--- src/rtl/ir_rx_pkg.sv ---
// Shared types, frame geometry and tick-count windows for the IR command receiver.
package ir_rx_pkg;

    typedef enum logic [2:0] {
        IDLE  = 3'd0,
        START = 3'd1,
        SPACE = 3'd2,
        MARK  = 3'd3,
        DONE  = 3'd4
    } ir_state_e;

    localparam int FRAME_BITS = 12;

    // All windows are in sample ticks spent at one line level
    localparam logic [5:0] START_MIN = 6'd28;
    localparam logic [5:0] START_MAX = 6'd40;
    localparam logic [5:0] BIT_MIN   = 6'd4;
    localparam logic [5:0] ONE_MIN   = 6'd12;
    localparam logic [5:0] SPACE_MAX = 6'd12;
    localparam logic [5:0] MARK_MAX  = 6'd27;

    localparam int REPEAT_IDLE_TICKS = 1024;

    function automatic logic [5:0] sat_inc(input logic [5:0] value);
        return (value == 6'd63) ? value : value + 6'd1;
    endfunction

endpackage

--- src/rtl/ir_command_receiver_if.sv ---
// IR receiver line in, decoded drive command and status pulses out.
interface ir_command_receiver_if;
    import ir_rx_pkg::*;

    logic                  ir_signal;
    logic [FRAME_BITS-1:0] command;
    logic                  command_ready;
    logic                  frame_error;

    modport master (output ir_signal, input command, input command_ready, input frame_error);
    modport slave  (input ir_signal, output command, output command_ready, output frame_error);

endinterface

--- src/rtl/ir_sample_tick.sv ---
// Two-flop synchronizer for the raw IR line plus the free-running sample tick divider.
module ir_sample_tick #(
    parameter int TICK_DIV = 2025
) (
    input  logic clock,
    input  logic reset,
    input  logic ir_signal,
    output logic ir_s,
    output logic tick
);

    localparam int CNT_W = (TICK_DIV > 1) ? $clog2(TICK_DIV) : 1;
    localparam logic [CNT_W-1:0] DIV_LAST = CNT_W'(TICK_DIV - 1);

    logic             sync1_r;
    logic             sync2_r;
    logic [CNT_W-1:0] div_r;

    // Synchronizer idles at the no-carrier level; divider wraps on its last count
    always_ff @(posedge clock) begin
        if (!reset) begin
            sync1_r <= 1'b1;
            sync2_r <= 1'b1;
            div_r   <= {CNT_W{1'b0}};
        end else begin
            sync1_r <= ir_signal;
            sync2_r <= sync1_r;
            div_r   <= (div_r == DIV_LAST) ? {CNT_W{1'b0}} : div_r + CNT_W'(1);
        end
    end

    assign ir_s = sync2_r;
    assign tick = (div_r == DIV_LAST);

endmodule

--- src/rtl/ir_command_receiver.sv ---
// SIRC-style 12-bit IR frame decoder feeding motor_signal_stream.
// Optional IR_REPEAT_FILTER_EN: a command fires only when two consecutive frames agree.
module ir_command_receiver #(
    parameter int TICK_DIV = 2025
) (
    input  logic                  clock,
    input  logic                  reset,
    ir_command_receiver_if.slave  bus
);
    import ir_rx_pkg::*;

    localparam logic [3:0] LAST_BIT = 4'(FRAME_BITS - 1);

    logic                  ir_s;
    logic                  tick_s;
    ir_state_e             state_r, state_n;
    logic [5:0]            cnt_r, cnt_n;
    logic [3:0]            bitcnt_r, bitcnt_n;
    logic [FRAME_BITS-1:0] shreg_r, shreg_n;
    logic [FRAME_BITS-1:0] command_r;
    logic                  ready_r;
    logic                  error_r;
    logic                  err_s;
    logic                  done_s;
    logic                  fire_s;

    ir_sample_tick #(.TICK_DIV(TICK_DIV)) u_sample_tick (
        .clock     (clock),
        .reset     (reset),
        .ir_signal (bus.ir_signal),
        .ir_s      (ir_s),
        .tick      (tick_s)
    );

    // State and width/bit counters, only advanced on sample ticks
    always_ff @(posedge clock) begin
        if (!reset) begin
            state_r  <= IDLE;
            cnt_r    <= 6'd0;
            bitcnt_r <= 4'd0;
            shreg_r  <= {FRAME_BITS{1'b0}};
        end else begin
            state_r  <= state_n;
            cnt_r    <= cnt_n;
            bitcnt_r <= bitcnt_n;
            shreg_r  <= shreg_n;
        end
    end

    // Next-state decode; cnt restarts at 1 on the tick that first sees a new level
    always_comb begin
        state_n  = state_r;
        cnt_n    = cnt_r;
        bitcnt_n = bitcnt_r;
        shreg_n  = shreg_r;
        err_s    = 1'b0;
        done_s   = 1'b0;
        case (state_r)
            // DONE behaves like IDLE so a new start mark costs no dead time
            IDLE, DONE: begin
                if (tick_s && !ir_s) begin
                    state_n = START;
                    cnt_n   = 6'd1;
                end else begin
                    state_n = IDLE;
                    cnt_n   = 6'd0;
                end
            end
            START: begin
                if (!tick_s) begin
                    state_n = START;
                end else if (!ir_s) begin
                    cnt_n = sat_inc(cnt_r);
                end else if (cnt_r >= START_MIN && cnt_r <= START_MAX) begin
                    state_n  = SPACE;
                    cnt_n    = 6'd1;
                    bitcnt_n = 4'd0;
                end else begin
                    state_n = IDLE;
                    cnt_n   = 6'd0;
                end
            end
            SPACE: begin
                if (!tick_s) begin
                    state_n = SPACE;
                end else if (ir_s && cnt_r >= SPACE_MAX) begin
                    err_s   = 1'b1;
                    state_n = IDLE;
                    cnt_n   = 6'd0;
                end else if (ir_s) begin
                    cnt_n = cnt_r + 6'd1;
                end else if (cnt_r >= BIT_MIN) begin
                    state_n = MARK;
                    cnt_n   = 6'd1;
                end else begin
                    err_s   = 1'b1;
                    state_n = IDLE;
                    cnt_n   = 6'd0;
                end
            end
            MARK: begin
                if (!tick_s) begin
                    state_n = MARK;
                end else if (!ir_s) begin
                    cnt_n = sat_inc(cnt_r);
                end else if (cnt_r < BIT_MIN || cnt_r > MARK_MAX) begin
                    err_s   = 1'b1;
                    state_n = IDLE;
                    cnt_n   = 6'd0;
                end else begin
                    shreg_n[bitcnt_r] = (cnt_r >= ONE_MIN);
                    bitcnt_n          = bitcnt_r + 4'd1;
                    if (bitcnt_r == LAST_BIT) begin
                        state_n = DONE;
                        cnt_n   = 6'd0;
                        done_s  = 1'b1;
                    end else begin
                        state_n = SPACE;
                        cnt_n   = 6'd1;
                    end
                end
            end
            default: begin
                state_n = IDLE;
                cnt_n   = 6'd0;
            end
        endcase
    end

`ifdef IR_REPEAT_FILTER_EN
    localparam int IDLE_W = $clog2(REPEAT_IDLE_TICKS);

    logic [FRAME_BITS-1:0] pend_r;
    logic                  pend_valid_r;
    logic [IDLE_W-1:0]     idle_cnt_r;

    // A frame only fires when it repeats the pending one
    always_comb begin
        fire_s = done_s && pend_valid_r && (shreg_n == pend_r);
    end

    // Pending frame tracking; errors and long idle periods forget it
    always_ff @(posedge clock) begin
        if (!reset) begin
            pend_r       <= {FRAME_BITS{1'b0}};
            pend_valid_r <= 1'b0;
            idle_cnt_r   <= {IDLE_W{1'b0}};
        end else if (err_s) begin
            pend_valid_r <= 1'b0;
            idle_cnt_r   <= {IDLE_W{1'b0}};
        end else if (done_s) begin
            idle_cnt_r <= {IDLE_W{1'b0}};
            if (fire_s) begin
                pend_valid_r <= 1'b0;
            end else begin
                pend_r       <= shreg_n;
                pend_valid_r <= 1'b1;
            end
        end else if (state_r != IDLE) begin
            idle_cnt_r <= {IDLE_W{1'b0}};
        end else if (tick_s && idle_cnt_r == IDLE_W'(REPEAT_IDLE_TICKS - 1)) begin
            pend_valid_r <= 1'b0;
            idle_cnt_r   <= {IDLE_W{1'b0}};
        end else if (tick_s) begin
            idle_cnt_r <= idle_cnt_r + IDLE_W'(1);
        end else begin
            idle_cnt_r <= idle_cnt_r;
        end
    end
`else
    // Every valid frame fires
    always_comb begin
        fire_s = done_s;
    end
`endif

    // Registered outputs; command survives errors and holds between frames
    always_ff @(posedge clock) begin
        if (!reset) begin
            command_r <= {FRAME_BITS{1'b0}};
            ready_r   <= 1'b0;
            error_r   <= 1'b0;
        end else begin
            ready_r   <= fire_s;
            error_r   <= err_s;
            command_r <= fire_s ? shreg_n : command_r;
        end
    end

    assign bus.command       = command_r;
    assign bus.command_ready = ready_r;
    assign bus.frame_error   = error_r;

endmodule

--- src/flat_wrapper.sv ---
// flat-port wrapper written by rule: the top's interface ports become plain ports
module ir_command_receiver_flat import ir_rx_pkg::*;
#(
    parameter int TICK_DIV = 2025
)
  (clock, reset, bus_ir_signal, bus_command, bus_command_ready, bus_frame_error);
  ir_command_receiver_if bus_i ();
  input  logic clock;
  input  logic reset;
  input wire logic [$bits(bus_i.ir_signal)-1:0] bus_ir_signal;
  output wire logic [$bits(bus_i.command)-1:0] bus_command;
  output wire logic [$bits(bus_i.command_ready)-1:0] bus_command_ready;
  output wire logic [$bits(bus_i.frame_error)-1:0] bus_frame_error;
  assign bus_i.ir_signal = bus_ir_signal;
  assign bus_command = bus_i.command;
  assign bus_command_ready = bus_i.command_ready;
  assign bus_frame_error = bus_i.frame_error;
  ir_command_receiver #(.TICK_DIV(TICK_DIV)) u_core (.clock(clock), .reset(reset), .bus(bus_i));
endmodule
--- config.mk ---
export PLATFORM = ihp-sg13g2
export DESIGN_NAME = ir_command_receiver_flat
export DESIGN_NICKNAME = d
export VERILOG_FILES = /design/src/rtl/ir_rx_pkg.sv /design/src/rtl/ir_command_receiver_if.sv /design/src/rtl/ir_sample_tick.sv /design/src/rtl/ir_command_receiver.sv /design/src/flat_wrapper.sv
export SDC_FILE = /design/constraint.sdc
export NUM_CORES = 1
export LEC_CHECK = 0
export BUFFER_PORTS_ARGS = -buffer_cell sg13g2_buf_2
export CAP_MARGIN = 10
export CORE_ASPECT_RATIO = 1.1
export CORE_MARGIN = 20
export CORE_UTILIZATION = 40
export CTS_BUF_LIST = sg13g2_buf_2 sg13g2_buf_4 sg13g2_buf_8
export DETAILED_ROUTE_END_ITERATION = 10
export RECOVER_POWER = 25
export SYNTH_ARGS = -nofsm -noshare
export SYNTH_HDL_FRONTEND = slang
export SYNTH_SLANG_ARGS = --single-unit
--- constraint.sdc ---
create_clock -name clock -period 1.6 [get_ports clock]
set_input_delay 0.16 -clock clock [delete_from_list [all_inputs] [get_ports clock]]
set_output_delay 0.16 -clock clock [all_outputs]
set_load 0.02 [all_outputs]
==> results.toml <==
[cells_and_area]
fin_area_sq_um = 5920
synthToLayoutAreaGrowth_pct = 13.9
final_nets = 416
antennaDiodeCount = 0
final_cell_mix = "51 x dfrbpq_1, 51 x tiehi, 42 x buf_1"
fin_cells = 416
drive_above_1_share_pct = 10.6
fill_cells = 759

[grt]
grt-ovfl-total = 0
top_usage_layer = "Metal2"
use_metal4_pct = 0
grt_pass1_vias = 2519
grt_usage_pct = 5.26
grt_max_degree = 9
grt_pass1_wl_um = 14500
metal2_usage_pct = 13.8
grt_util_metal3_pct = 7.86
antenna_found_initial = 0

[sta]
setup_tns_ns = 0
slew_headroom_pct = 86.8
worstMarginPinSlew_ns = 0.332
finalHoldViolations = 0
rsz0062_at_grt = "false"
drv_fanout = 0
clock_skew_ns = 0.00848
hold_slack_ns = 0.0734
post-route-period-util_pct = 90.7
period_needed_ns = 1.45
slew_violations = 0
setup_viol = 0
max_freq_mhz = 689

[synthesis]
netlist_instances = 321
synth_cell_types = 32
yosys.area.top_type = "dfrbpq_1"
yosys_warnings = 1
netlist_area_sq_um = 5190
avgSynthCellArea_sq_um = 16.2
yosys_register_bits = 51
ys_top_cells_by_area = "dfrbpq_1 48%, a21oi_1 5.1%, nor2_1 3.8%"
synth_top_cell_area_share_pct = 48.1
yosysSeqAreaShare_pct = 48.1

[setup_path]
cp_data_required_time_ns = 1.71
cp_data_arrival_time_ns = 1.56
r2r_cells = 8
endpoint_kind = "flip-flop"
critPathMaxFanout = 6
crit_type = "reg2reg"
crit_path_start_kind = "flip-flop"

[placement]
port_buffers = 16
dpl.cell_count = 398
routabilityCongestion = 0.459
dpl_cell_area_sq_um = 5750
dpl.hpwl_um = 6620

[route]
drt_iter0_drc = 112
viasPerCell = 6.01
drtPass1Iterations = 4
wl_metal3_um = 3570
wire_per_inst_um = 21.0
ant_nets = 0
num_vias = 2501
wl_metal2_um = 4910
routed_wl_um = 8720
route.metal4.wl_um = 243
drc_errors = 0

[floorplanning]
tapCellCount = 0
die_w_um = 149
start_util_pct = 42.4
ioPinCount = 17
row_count = 30
die_y_um = 160
coreArea_sq_um = 12200
die-area_sq_um = 23700

[clock_tree]
cts_max_level = 3
cts_hold_buf = 0
clock_sinks = 51
cts_tree = "done"
clkTransAtPathRegs_ns = 0.06
root_buffer = "buf_4"
numCtsBuffers = 9
clk_path_buf_depth = 2
insertion_delay_ns = 0.24

[power_and_ir_drop]
p_sw_share_pct = 14.4
p_int_mw = 1.95
power_density_nw_per_um2 = 385
combPwrFrac_pct = 2.2
clkPwrFrac_pct = 22.0
p_seq_share_pct = 75.8
p_leak_nw = 405
irDropWorstVdd_mv = 4.98
switchingPower_mw = 0.329

[worst_hold_path]
hp-class = "in2reg"
hold-path-cell-count = 2

[outcome]
status = "finished clean"

[flow_run]
maxCapViolations = 0
==> logic make-up (layout without fill, tap and decap cells) <==
kind of cell              Yosys count  after routing  share of synthesized area [%]
DFF                                51             51                           48.1
buffers and inverters              27             72                           4.05
muxes                               1              1                          0.349
and+or+nand+nor                   169            169                           31.8
xor gates and xnor gates           10             10                           2.80
other                               1             51                          0.140
AOI/OAI and AO/OA                  62             62                           12.8
==> timing repair <==
action | CTS | global route
gates resized for setup | 0 | 0
setup buffers | 0 | 4
setup endpoints to repair | 0 | 20
==> final cells by class <==
| class | count | area, sq um | area share (%) |
|---|---|---|---|
| Clock inverter | 5 | 27.2 | 0.460 |
| Tie cell | 51 | 370 | 6.26 |
| Sequential cell | 51 | 2500 | 42.2 |
| Clock buffer | 9 | 131 | 2.21 |
| Timing Repair Buffer | 48 | 359 | 6.07 |
| Inverter | 10 | 54.4 | 0.920 |
| Multi-Input combinational cell | 242 | 2480 | 41.9 |
==> through the flow <==
stage / utilization, % / total power, mW / worst slack [ns]
after detailed placement: 46.9 / 1.80 / 0.114
after CTS: 48.2 / 2.30 / 0.0874
after global placement: 46.9 / 1.80 / 0.170
final: 48.3 / 2.28 / 0.149
after global routing: 48.3 / 2.36 / 0.00720
after floorplan: - / 1.79 / 0.205
==> routing by layer <==
layer,up-vias,part of all wire (%)
Metal5,-,0
Metal2,1143,56
Metal1,1306,-
Metal3,52,41
Metal4,0,2.8
==> synthesized netlist by cell type, drive strengths merged <==
cell and count:
dfrbpq 51, a21oi 40, nand2 33, nor2 27, nand2b 20, nor3 18
buf 17, nor4 14, o21ai 14, and3 10, inv 10, nand4 8
a221oi 7, nand3 7, nand3b 7, nor2b 7, or2 6, xor2 6
and2 5, and4 4, xnor2 4, or4 2, a22oi 1, mux2 1
or3 1, tiehi 1
==> state kept, by name, summed over array words and instances, names as in the netlist <==
register / cells
u_core.bitcnt_r: 4
u_core.shreg_r: 11
u_core.bus.command_ready: 1
u_core.cnt_r: 6
u_core.state_r: 3
u_core.u_sample_tick.sync1_r: 1
u_core.u_sample_tick.div_r: 11
u_core.u_sample_tick.ir_s: 1
u_core.bus.command: 12
u_core.bus.frame_error: 1
==> worst max-delay path, stage by stage, from the launching register on <==
cell      delay [ns]
dfrbpq_1        0.25
and4_1          0.22
nand4_1         0.15
buf_1           0.11
nor4_2          0.11
buf_2           0.14
buf_1           0.17
nand2b_1        0.12
a21oi_2         0.05
==> power groups by stage <==
stage | Clock (mW) | Combinational (mW) | Sequential, mW
after floorplan | 0 | 0.0376 | 1.75
after global routing | 0.576 | 0.0576 | 1.72
after detailed placement | 0 | 0.0486 | 1.75
after global placement | 0 | 0.0481 | 1.75
final | 0.503 | 0.0500 | 1.73
after CTS | 0.529 | 0.0488 | 1.73
==> path summary, 6_finish.rpt <==
path,startpoint,end,slack (ns)
min reg2reg,u_core.u_sample_tick.sync1_r$_SDFF_PN1_,u_core.u_sample_tick.ir_s$_SDFF_PN1_,0.28
max,u_core.u_sample_tick.div_r[6]$_SDFF_PP0_,u_core.bus.command[10]$_SDFFE_PN0P_,0.15
min,bus_ir_signal,u_core.u_sample_tick.sync1_r$_SDFF_PN1_,0.07
max reg2reg,u_core.u_sample_tick.div_r[6]$_SDFF_PP0_,u_core.bus.command[10]$_SDFFE_PN0P_,0.15
(Power assumes the default switching activity.)
